$ cat config.mk
export PLATFORM = ihp-sg13g2
export DESIGN_NAME = mini_core_mc
export DESIGN_NICKNAME = d
export VERILOG_FILES = /design/src/rtl/mini_core_mc.sv
export SDC_FILE = /design/constraint.sdc
export NUM_CORES = 1
export LEC_CHECK = 0
export ABC_AREA = 1
export BUFFER_PORTS_ARGS = -buffer_cell sg13g2_buf_1
export CAP_MARGIN = 20
export CORE_ASPECT_RATIO = 1.2
export CORE_MARGIN = 18
export CORE_UTILIZATION = 65
export DETAILED_ROUTE_END_ITERATION = 10
export PLACE_DENSITY = 0.88
export SETUP_SLACK_MARGIN = 0.02
export SLEW_MARGIN = 20
export SYNTH_ARGS = -nofsm -noshare
export SYNTH_HDL_FRONTEND = slang
export SYNTH_SLANG_ARGS = --single-unit
export TNS_END_PERCENT = 1
$ cat constraint.sdc
create_clock -name clk -period 7 [get_ports clk]
set_clock_uncertainty 0.15 [all_clocks]
set_input_delay 0.35 -clock clk [delete_from_list [all_inputs] [get_ports clk]]
set_output_delay 0.35 -clock clk [all_outputs]
set_load 0.01 [all_outputs]
$ cat src/rtl/mini_core_mc.sv
// Multi-cycle mini core: programmable imem, 4-entry register file, ALU, load/store dmem,
// branches and halt, sequenced by an IDLE/FETCH/EXEC/MEM/HALT state machine.
module mini_core_mc #(
    parameter int DATA_W  = 8,
    parameter int NREGS   = 4,
    parameter int IMEM_AW = 4,
    parameter int DMEM_AW = 4
) (
    input  logic               clk,
    input  logic               rst,
    input  logic               prog_we,
    input  logic [IMEM_AW-1:0] prog_addr,
    input  logic [15:0]        prog_data,
    input  logic               start,
    output logic               busy,
    output logic               halted,
    output logic               retire,
    output logic [IMEM_AW-1:0] pc_o,
    input  logic [1:0]         dbg_sel,
    output logic [DATA_W-1:0]  dbg_data
);

    typedef enum logic [2:0] {S_IDLE, S_FETCH, S_EXEC, S_MEM, S_HALT} state_t;

    localparam logic [3:0] OP_ADD  = 4'd0;
    localparam logic [3:0] OP_SUB  = 4'd1;
    localparam logic [3:0] OP_AND  = 4'd2;
    localparam logic [3:0] OP_OR   = 4'd3;
    localparam logic [3:0] OP_XOR  = 4'd4;
    localparam logic [3:0] OP_LDI  = 4'd5;
    localparam logic [3:0] OP_LD   = 4'd6;
    localparam logic [3:0] OP_ST   = 4'd7;
    localparam logic [3:0] OP_BEQZ = 4'd8;
    localparam logic [3:0] OP_JMP  = 4'd9;
    localparam logic [3:0] OP_HALT = 4'd15;

    state_t              state, state_nxt;
    logic [IMEM_AW-1:0]  pc;
    logic [15:0]         ir;
    logic [15:0]         imem [2**IMEM_AW];
    logic [DATA_W-1:0]   regs [NREGS];
    logic [DATA_W-1:0]   dmem [2**DMEM_AW];

    logic [3:0]          op;
    logic [1:0]          rd, rs1, rs2;
    logic [7:0]          imm8;
    logic [DATA_W-1:0]   rs1_val, rs2_val, imm_ext, alu_res;
    logic [DMEM_AW-1:0]  daddr;
    logic [IMEM_AW-1:0]  target;

    assign op      = ir[15:12];
    assign rd      = ir[11:10];
    assign rs1     = ir[9:8];
    assign rs2     = ir[7:6];
    assign imm8    = ir[7:0];
    assign rs1_val = regs[rs1];
    assign rs2_val = regs[rs2];
    assign imm_ext = DATA_W'(imm8);
    assign daddr   = rs1_val[DMEM_AW-1:0];
    assign target  = imm8[IMEM_AW-1:0];

    assign pc_o     = pc;
    assign dbg_data = regs[dbg_sel];

    always_comb begin
        // NOTE: every always_comb output gets a default first so no path can infer a latch.
        alu_res = '0;
        case (op)
            OP_ADD:  alu_res = rs1_val + rs2_val;
            OP_SUB:  alu_res = rs1_val - rs2_val;
            OP_AND:  alu_res = rs1_val & rs2_val;
            OP_OR:   alu_res = rs1_val | rs2_val;
            OP_XOR:  alu_res = rs1_val ^ rs2_val;
            default: alu_res = '0;
        endcase
    end

    always_ff @(posedge clk or posedge rst) begin
        // NOTE: state is updated with non-blocking assignments so every read sees pre-edge values.
        if (rst) state <= S_IDLE;
        else     state <= state_nxt;
    end

    always_comb begin
        state_nxt = state;
        case (state)
            S_IDLE:  if (start) state_nxt = S_FETCH;
            S_FETCH: state_nxt = S_EXEC;
            S_EXEC: begin
                if (op == OP_LD)        state_nxt = S_MEM;
                else if (op == OP_HALT) state_nxt = S_HALT;
                else                    state_nxt = S_FETCH;
            end
            S_MEM:   state_nxt = S_FETCH;
            S_HALT:  if (start) state_nxt = S_FETCH;
            default: state_nxt = S_IDLE;
        endcase
    end

    always_comb begin
        busy   = (state == S_FETCH) || (state == S_EXEC) || (state == S_MEM);
        halted = (state == S_HALT);
        retire = ((state == S_EXEC) && (op != OP_LD)) || (state == S_MEM);
    end

    // NOTE: imem has no reset so a loaded program survives rst; dmem and regs are cleared.
    always_ff @(posedge clk) begin
        if (prog_we && (state == S_IDLE || state == S_HALT))
            imem[prog_addr] <= prog_data;
    end

    always_ff @(posedge clk or posedge rst) begin
        if (rst) begin
            pc <= '0;
            ir <= '0;
            for (int i = 0; i < NREGS; i++)      regs[i] <= '0;
            for (int i = 0; i < 2**DMEM_AW; i++) dmem[i] <= '0;
        end else begin
            case (state)
                S_IDLE, S_HALT: if (start) pc <= '0;
                S_FETCH: ir <= imem[pc];
                S_EXEC: begin
                    pc <= pc + 1'b1;
                    case (op)
                        OP_ADD, OP_SUB, OP_AND, OP_OR, OP_XOR: regs[rd] <= alu_res;
                        OP_LDI:  regs[rd] <= imm_ext;
                        OP_ST:   dmem[daddr] <= rs2_val;
                        OP_BEQZ: if (rs1_val == '0) pc <= target;
                        OP_JMP:  pc <= target;
                        OP_HALT: pc <= pc;
                        default: ;
                    endcase
                end
                // Load data is written back one cycle after the address is presented.
                S_MEM: regs[rd] <= dmem[daddr];
                default: ;
            endcase
        end
    end

endmodule

==> results of run 1 <==
per-layer routing:
metal,routed length [um],track usage
Metal2,41800,0.364
Metal3,31100,0.176
Metal4,9240,0.0202
Metal5,153,0
cell usage in the layout, fill, tap and decap left out, types with 91 or more instances in the layout:
cell,Yosys,layout
nand2_1,515,515
o21ai_1,463,463
dfrbpq_1,439,439
buf_1,180,334
tiehi,1,256
nand3_1,151,151
a21oi_1,149,149
nand2b_1,117,117
a22oi_1,112,112
inv_1,90,91
worst max path at each step:
stage,cells past startpoint,start,to
after floorplan,1,rst,dmem[0]
after global placement,12,pc_o[0],ir[10]
after detailed placement,16,ir[6],regs[22]
after CTS,16,ir[6],regs[22]
after global routing,16,ir[6],regs[22]
final,16,ir[6],regs[22]
through the flow:
step / utilization / power [mW]
after detailed placement: 0.700 / 7.78
final: 0.747 / 9.80
after CTS: 0.747 / 9.74
after global placement: 0.700 / 7.62
after global routing: 0.747 / 10.2
after floorplan: - / 7.02
cells by family after synthesis:
kind of cell              share of synthesized area
other                                      0.000187
buffers and inverters                        0.0635
AOI/OAI and AO/OA                             0.187
muxes                                      0.000467
and+or+nand+nor                               0.191
DFF                                           0.553
xor gates and xnor gates                    0.00486
worst min-delay path: stages:
cell	delay (ns)
buf_1	0.05
inv_1	0.07
o21ai_1	0.08
flip-flops by register name, summed over array words and instances (netlist names):
name,flops
regs,32
pc_o,4
dmem,128
state,3
imem,256
ir,16
power breakdown:
group,switching (mW),internal [mW],total (mW)
Combinational,1.81,0.909,2.72
Sequential,0.397,4.75,5.14
Clock,0.693,1.25,1.94
area by class of cell:
class / count / share of cell area
timing repair buffer: 334 / 0.0551
inverter: 98 / 0.0130
multi-input combinational: 1704 / 0.338
clock buffer: 65 / 0.0625
clock inverter: 1 / 0.000124
tie: 256 / 0.0422
sequential: 439 / 0.489
==> impl_metrics.yaml, run 1 <==
timing:
  whs_ns: 0.0968
  hold_viol: 0
  tightest_slew_ns: 0.395
  finalCritPeriodShare: 0.384
  max_slew_margin: 0.843
  rsz0062_at_grt: "false"
  fin_crit_ns: 2.69
  finalMaxSlewViolations: 0
  drv_fanout: 0
  fin_tns_setup_ns: 0
  setup_ws_ns: 4.31
  timing.fmax_mhz: 372
  setup_viol: 0
clocking:
  cts_setup_buffers: 0
  cts_root_buf: "buf_8"
  max-clock-path-buffers: 3
  cts_buffers: 64
  cts_max_level: 3
  clkTransAtPathRegs_ns: 0.03
  cts_resized: 0
  cts_tree: "built"
  ctsHoldBuffers: 0
  clock_sinks: 439
  clk_latency_ns: 0.34
drt:
  num_vias: 19673
  drtIter0Drc: 1622
  ant_nets: 0
  routed_via_density: 6.79
  drt-total-wl_mm: 82.3
  drt-pass1-iter-count: 5
  detail_route.wl_per_cell_um: 28.4
  drcViolationCount: 0
logic_synthesis:
  seq_area_frac_synth: 0.553
  synth_common_cells: "nand2_1 (515), o21ai_1 (463), dfrbpq_1 (439), buf_1 (180), nand3_1 (151)"
  yosysMostFrequentCell: "nand2_1"
  synth.top_cells.by_area: "dfrbpq_1 (55%), o21ai_1 (11%), nand2_1 (9.6%)"
  yosys_warnings: 1
  yosysTopAreaCellShare: 0.553
  ys_types: 34
  avgSynthCellArea_um2: 15.8
  syn-cell-area_um2: 38900
  netlist.top_cell.by_area: "dfrbpq_1"
  synthFlopType: "dfrbpq_1"
  ys_ff_latch: 439
  synth_cells: 2467
layout:
  nets: 2923
  fill_cells: 2387
  drive_gt1_frac: 0.0349
  synthToLayoutAreaGrowth_pct: 13.2
  multi_input_area_um2: 14900
  diodes: 0
  fin_cells: 2897
  seqCellArea_um2: 21500
  stdcell_area_um2: 44000
min_path:
  min_path_type: "primary input to flop"
  hp-start: "prog_data[15]"
  holdPathStages: 3
  hold_end: "imem[9][15]"
worst_setup_path:
  r2r-start: "ir[6]"
  arrival_ns: 2.74
  endpoint_kind: "flop"
  worst_ep_required_time_ns: 7.05
  start_kind: "flop"
  r2r.worst_path.cells: 16
  worstSetupPathType: "flop to flop"
  crit_top_cell: "o21ai_1"
  r2r_setup_slack_ns: 4.31
  slowest_stage: "dfrbpq_1"
  crit_family: "compound AO/OA/AOI/OAI gates"
  reg2reg_to: "regs[22]"
  crit_buf_inv: 3
  cpPeakStageDelay_ns: 0.29
  crit_chain: "buf_1 -> buf_1 -> a21oi_1 -> o21ai_1 -> nand2_1 -> inv_4 -> o21ai_1 -> a21o_2 -> o21ai_1 -> xnor2_1 -> xnor2_1 -> a21oi_1 -> o21ai_1 -> nand2_1 -> o21ai_1 -> a21oi_2"
  path_max_fanout: 8
global_route:
  grt-ovfl-total: 0
  antenna_found_initial: 0
  grt_pass1_wl_mm: 128
  track_usage: 0.134
  grt_pass1_vias: 18570
  grt_start_max_net_pins: 9
floorplan:
  num_rows: 70
  die_x_um: 259
  initial_core_util: 0.660
  die_h_um: 304
  core_area_um2: 58900
  num_io_pins: 41
  n_tap_cell: 0
  die_area_um2: 78800
power:
  power_leakage_nw: 1230
  powerDensity_nw_per_um2: 223
  ir_worst_vdd_mv: 5.48
outcome:
  outcome: "complete, no violations"
job:
  cap_viol_max_count: 0
place:
  place_congestion: 0.501
  hpwl_mm: 62.4
  port_buffers: 40
  placed_cell_area_um2: 41200
  place_inst: 2831
  preCtsSetupSlack_ns: 4.46
(Power assumes the default switching activity.)
==> inputs of run 2 (changes only) <==
- CORE_UTILIZATION: 65 -> 62
- PLACE_DENSITY: 0.88 -> 0.85
- clock period: 7 -> 2.7 ns (I/O delays scaled with it)
==> run 2 against run 1 <==
Net effect: via count rose by 0.30%; largest power group unchanged; combinational power rose to 2.7 times the previous value; worst hold slack got worse by 0.069 ns; utilization fell by 3.0 points.
==> impl_metrics.yaml, run 2 (synthesis results as in run 1) <==
drt:
  routed_via_density: 6.74
  detail_route.wl_per_cell_um: 28.5
  num_vias: 19733
  drcViolationCount: 0
  drt-total-wl_mm: 83.3
  ant_nets: 0
  drtIter0Drc: 1860
  drt-pass1-iter-count: 5
layout:
  largest_reg_flops: 256
  diodes: 0
  nets: 2953
  final_cell_mix: "nand2_1 (514), o21ai_1 (463), dfrbpq_1 (439)"
  largest_register: "imem"
  top_regs: "imem: 256 flops, dmem: 128 flops, regs: 32 flops"
  drive_gt1_frac: 0.0424
  synthToLayoutAreaGrowth_pct: 14.4
  fin_cells: 2927
  layout_commonest_cell: "nand2_1"
outcome:
  outcome: "complete, no violations"
timing:
  finalCritPeriodShare: 0.911
  setup_viol: 0
  max_slew_margin: 0.836
  tightest_slew_ns: 0.411
  drv_fanout: 0
  hold_viol: 0
  rsz0062_at_grt: "false"
  finalMaxSlewViolations: 0
  fin_crit_ns: 2.46
  fin_tns_setup_ns: 0
  whs_ns: 0.0281
  timing.fmax_mhz: 406
worst_setup_path:
  path_max_fanout: 8
  arrival_ns: 2.52
  worst_ep_required_time_ns: 2.76
  r2r_setup_slack_ns: 0.24
  worstSetupPathType: "flop to flop"
  crit_family: "simple AND/OR/NAND/NOR gates"
  endpoint_kind: "flop"
  crit_buf_inv: 4
  r2r.worst_path.cells: 14
  r2r-start: "ir[8]"
  cpPeakStageDelay_ns: 0.31
  reg2reg_to: "pc_o[2]"
  crit_chain: "buf_2 -> inv_1 -> nand2_1 -> nand3_1 -> nand2_1 -> inv_1 -> nor2_1 -> buf_4 -> nand3_1 -> o21ai_1 -> nand2_1 -> o21ai_1 -> nand3_1 -> o21ai_1"
  slowest_stage: "nor2_1"
  start_kind: "flop"
power:
  ir_worst_vdd_mv: 18.1
  finalPower_mw: 25.7
  p_sw_mw: 7.59
  powerDensity_nw_per_um2: 577
  p_clk_frac: 0.196
  intPower_mw: 18.1
  seq_power_share: 0.520
  power_leakage_nw: 1390
  switching_share: 0.296
  comb_power_share: 0.283
min_path:
  hold_end: "imem[5][13]"
  hp-start: "prog_addr[1]"
  holdPathStages: 4
  min_path_type: "primary input to flop"
place:
  hpwl_mm: 62.4
  place_inst: 2844
  port_buffers: 40
  place_congestion: 0.534
global_route:
  grt-ovfl-total: 0
  grt_pass1_wl_mm: 129
  track_usage: 0.131
  grt_pass1_vias: 18411
  antenna_found_initial: 0
  grt_start_max_net_pins: 9
clocking:
  clock_sinks: 439
  cts_buffers: 64
  max-clock-path-buffers: 3
  clkTransAtPathRegs_ns: 0.03
  clk_latency_ns: 0.35
  cts_root_buf: "buf_8"
  cts_max_level: 3
  cts_tree: "built"
floorplan:
  die_area_um2: 82100
  core_area_um2: 62100
  initial_core_util: 0.626
  num_rows: 72
  die_h_um: 310
  die_x_um: 265
  n_tap_cell: 0
  num_io_pins: 41
job:
  cap_viol_max_count: 0
==> run 2: cell count changes in the layout (fill, tap and decap cells not counted) <==
cell,change
inv_1,-1
buf_4,+5
dlygate4sd3_1,+15
buf_8,+3
nand2_1,-1
buf_2,+13
buf_1,-6
nand2_2,+1
inv_2,+1
==> run 2: layout make-up <==
| cell class | instances | area, um^2 |
|---|---|---|
| flip-flops and latches | 439 | 21500 |
| fillers | 2723 | 17600 |
| multi-input cells | 1704 | 14900 |
| repair buffers | 364 | 2890 |
| clock buffers | 65 | 2750 |
| tie cells | 256 | 1860 |
| inverters | 98 | 575 |
| clock inverters | 1 | 5.44 |
==> run 2: power groups by stage <==
stage	registers, mW	clock network [mW]	logic (mW)
final	13.3	5.03	7.27
after global routing	13.5	5.25	8.00
after CTS	13.3	5.04	7.09
after detailed placement	13.4	0	6.95
after global placement	13.3	0	6.66
after floorplan	13.0	0	5.19
==> run 2: tightest hold or removal path: cells and delay by family <==
kind                   cells  cell delay, ns
buffers and inverters      1            0.09
and+or+nand+nor            2            0.19
AOI/OAI and AO/OA          1            0.07
==> run 2: metal layers <==
layer	vias to the layer above	wire, um	GRT usage
Metal5	-	194	0
Metal4	27	8720	0.0133
Metal3	1247	32300	0.182
Metal2	9111	42100	0.344
Metal1	9348	-	-
==> run 2: repair_timing <==
action / in CTS / in global routing
setup buffers: 0 / 2
hold endpoints to repair: 32 / 0
setup endpoints to repair: 0 / 4
hold buffers: 15 / 0
resized for setup: 0 / 1
==> run 2: metrics by stage <==
step	setup WS (ns)	util	cell area [um^2]
after CTS	0.280	0.716	44500
after floorplan	0.628	-	40700
after detailed placement	0.328	0.668	41500
final	0.240	0.717	44500
after global routing	0.0386	0.717	44500
after global placement	0.420	0.668	41500
==> run 2: worst max-delay path by stage <==
stage | start | to | slack, ns | cells after the start
floorplan | rst | dmem[0] | 0.63 | 1
global placement | ir[6] | regs[14] | 0.42 | 16
detailed placement | ir[6] | regs[14] | 0.33 | 13
CTS | ir[6] | regs[22] | 0.28 | 13
global route | ir[6] | regs[22] | 0.04 | 18
finish | ir[8] | pc_o[2] | 0.24 | 14
==> inputs of run 3 (changes only) <==
- ABC_AREA: 1 -> unset
- BUFFER_PORTS_ARGS: -buffer_cell sg13g2_buf_1 -> -buffer_cell sg13g2_buf_2
- PLACE_DENSITY: 0.85 -> 0.84
==> run 3 against run 2 <==
Net effect: final area up 1.3%; worst hold slack better by 0.040 ns; die area up 2.6%; synthesized area up 3.0%; clock-buffer cell count unchanged; register-to-register slack worse by 0.10 ns; utilization down 1.1 points; wire length down 15%; combinational power down 2%; critical endpoint is now regs[31].
==> impl_metrics.yaml, run 3 <==
outcome:
  outcome: "complete, no violations"
drt:
  wl_metal2_mm: 39.8
  wl_metal3_mm: 28.1
  detail_route.wl_per_cell_um: 34.3
  routed_via_density: 6.86
  wl_metal4_mm: 2.58
  drcViolationCount: 0
  drt-pass1-iter-count: 5
  drt-total-wl_mm: 70.6
  ant_nets: 0
  drtIter0Drc: 733
  num_vias: 14124
logic_synthesis:
  synth_cells: 1659
  synth_common_cells: "dfrbpq_1 (439), mux2_1 (356), buf_1 (162), mux4_1 (145), nand2_1 (121)"
  synth.top_cells.by_area: "dfrbpq_1 (54%), mux2_1 (16%), mux4_1 (14%)"
  seq_area_frac_synth: 0.537
  synthFlopType: "dfrbpq_1"
  yosys_warnings: 1
  ys_ff_latch: 439
  yosysTopAreaCellShare: 0.537
  yosysMostFrequentCell: "dfrbpq_1"
  netlist.top_cell.by_area: "dfrbpq_1"
  syn-cell-area_um2: 40000
  ys_types: 38
  avgSynthCellArea_um2: 24.1
layout:
  layout_commonest_cell: "dfrbpq_1"
  largest_reg_flops: 256
  top_regs: "imem: 256 flops, dmem: 128 flops, regs: 32 flops"
  drive_gt1_frac: 0.0714
  largest_register: "imem"
  final_cell_mix: "dfrbpq_1 (437), mux2_1 (356), tiehi (256)"
  diodes: 0
  synthToLayoutAreaGrowth_pct: 12.5
  nets: 2084
timing:
  hold_viol: 0
  tightest_slew_ns: 0.648
  max_slew_margin: 0.742
  drv_fanout: 0
  timing.fmax_mhz: 390
  whs_ns: 0.0685
  fin_tns_setup_ns: 0
  finalMaxSlewViolations: 0
  fin_crit_ns: 2.56
  rsz0062_at_grt: "false"
  setup_viol: 0
  finalCritPeriodShare: 0.949
floorplan:
  die_area_um2: 84200
  num_io_pins: 41
  num_rows: 73
  initial_core_util: 0.627
  n_tap_cell: 0
  die_x_um: 268
  die_h_um: 314
  core_area_um2: 63800
clocking:
  cts_max_level: 3
  cts_tree: "built"
  clk_latency_ns: 0.35
  max-clock-path-buffers: 3
  clock_sinks: 439
  cts_root_buf: "buf_8"
  cts_buffers: 64
  clkTransAtPathRegs_ns: 0.03
worst_setup_path:
  worst_ep_required_time_ns: 2.76
  start_kind: "flop"
  arrival_ns: 2.62
  endpoint_kind: "flop"
  path_max_fanout: 8
  worstSetupPathType: "flop to flop"
power:
  powerDensity_nw_per_um2: 536
  power_leakage_nw: 1520
  ir_worst_vdd_mv: 21.1
  finalPower_mw: 24.1
min_path:
  min_path_type: "primary input to flop"
global_route:
  grt_start_max_net_pins: 9
  grt-ovfl-total: 0
  track_usage: 0.109
  grt_pass1_wl_mm: 109
  grt_pass1_vias: 14644
  antenna_found_initial: 0
job:
  cap_viol_max_count: 0
place:
  place_congestion: 0.527
  port_buffers: 40
  hpwl_mm: 53.2
[run 3: cell families after synthesis]
| group | after synthesis | synth area share |
|---|---|---|
| other cells | 1 | 0.000181 |
| compound gates | 167 | 0.0403 |
| xor+xnor | 18 | 0.00653 |
| flops | 439 | 0.537 |
| simple gates | 291 | 0.0619 |
| mux | 501 | 0.299 |
| buf+inv | 242 | 0.0544 |
[run 3: routing by layer]
metal / GRT usage / vias to the layer above / share of wire
Metal1: - / 7032 / -
Metal2: 0.297 / 6674 / 0.56
Metal3: 0.154 / 413 / 0.40
Metal4: 0.00236 / 5 / 0.037
Metal5: 0.000486 / - / 0.0015
[run 3: power breakdown]
group	switching (mW)	internal (mW)
registers	0.739	11.2
logic	3.16	3.96
clock network	1.79	3.24
total	5.69	18.4
[run 3: final cells by class]
type / instances / area, um^2
Inverter: 27 / 151
Sequential cell: 439 / 21500
Timing Repair Buffer: 293 / 2420
Tie cell: 256 / 1860
Clock inverter: 1 / 5.44
Multi-Input combinational cell: 977 / 16300
Clock buffer: 65 / 2750
Fill cell: 2522 / 18800
[run 3: path summary, 6_finish.rpt]
check | from | endpoint | slack (ns) | cells after the start
worst max-delay path | ir[8] | regs[31] | 0.14 | 12
worst min-delay path | prog_addr[0] | imem[15][11] | 0.07 | 4
worst max register to register | ir[8] | regs[31] | 0.14 | 12
worst min register to register | dmem[116] | dmem[116] | 0.13 | 2
max in group asynchronous | rst | dmem[119] | 1.64 | 6
min in group asynchronous | rst | dmem[57] | 0.09 | 3
[run 3: critical path: stages, from the launching register on]
cell	delay, ns
dfrbpq_1	0.31
mux4_1	0.36
and2_1	0.16
nor4_1	0.17
or3_1	0.13
a221oi_1	0.06
buf_1	0.15
buf_1	0.12
or4_2	0.23
a21o_1	0.13
and3_1	0.09
nor4_2	0.22
a221oi_1	0.13
[run 3: timing repair]
item	in CTS	in global routing
endpoints found under the setup margin	0	8
endpoints found under the hold margin	142	0
setup buffers	0	6
gates resized for setup	0	3
hold buffers	17	0
[run 3: metrics by stage]
step	utilization	std cells	area, um^2	worst slack (ns)
final	0.705	2058	45000	0.138
after global routing	0.705	2058	45000	0.0235
after CTS	0.705	2052	45000	0.128
after detailed placement	0.657	1969	41900	0.143
after global placement	0.657	1969	41900	0.187
after floorplan	-	1914	41900	0.480
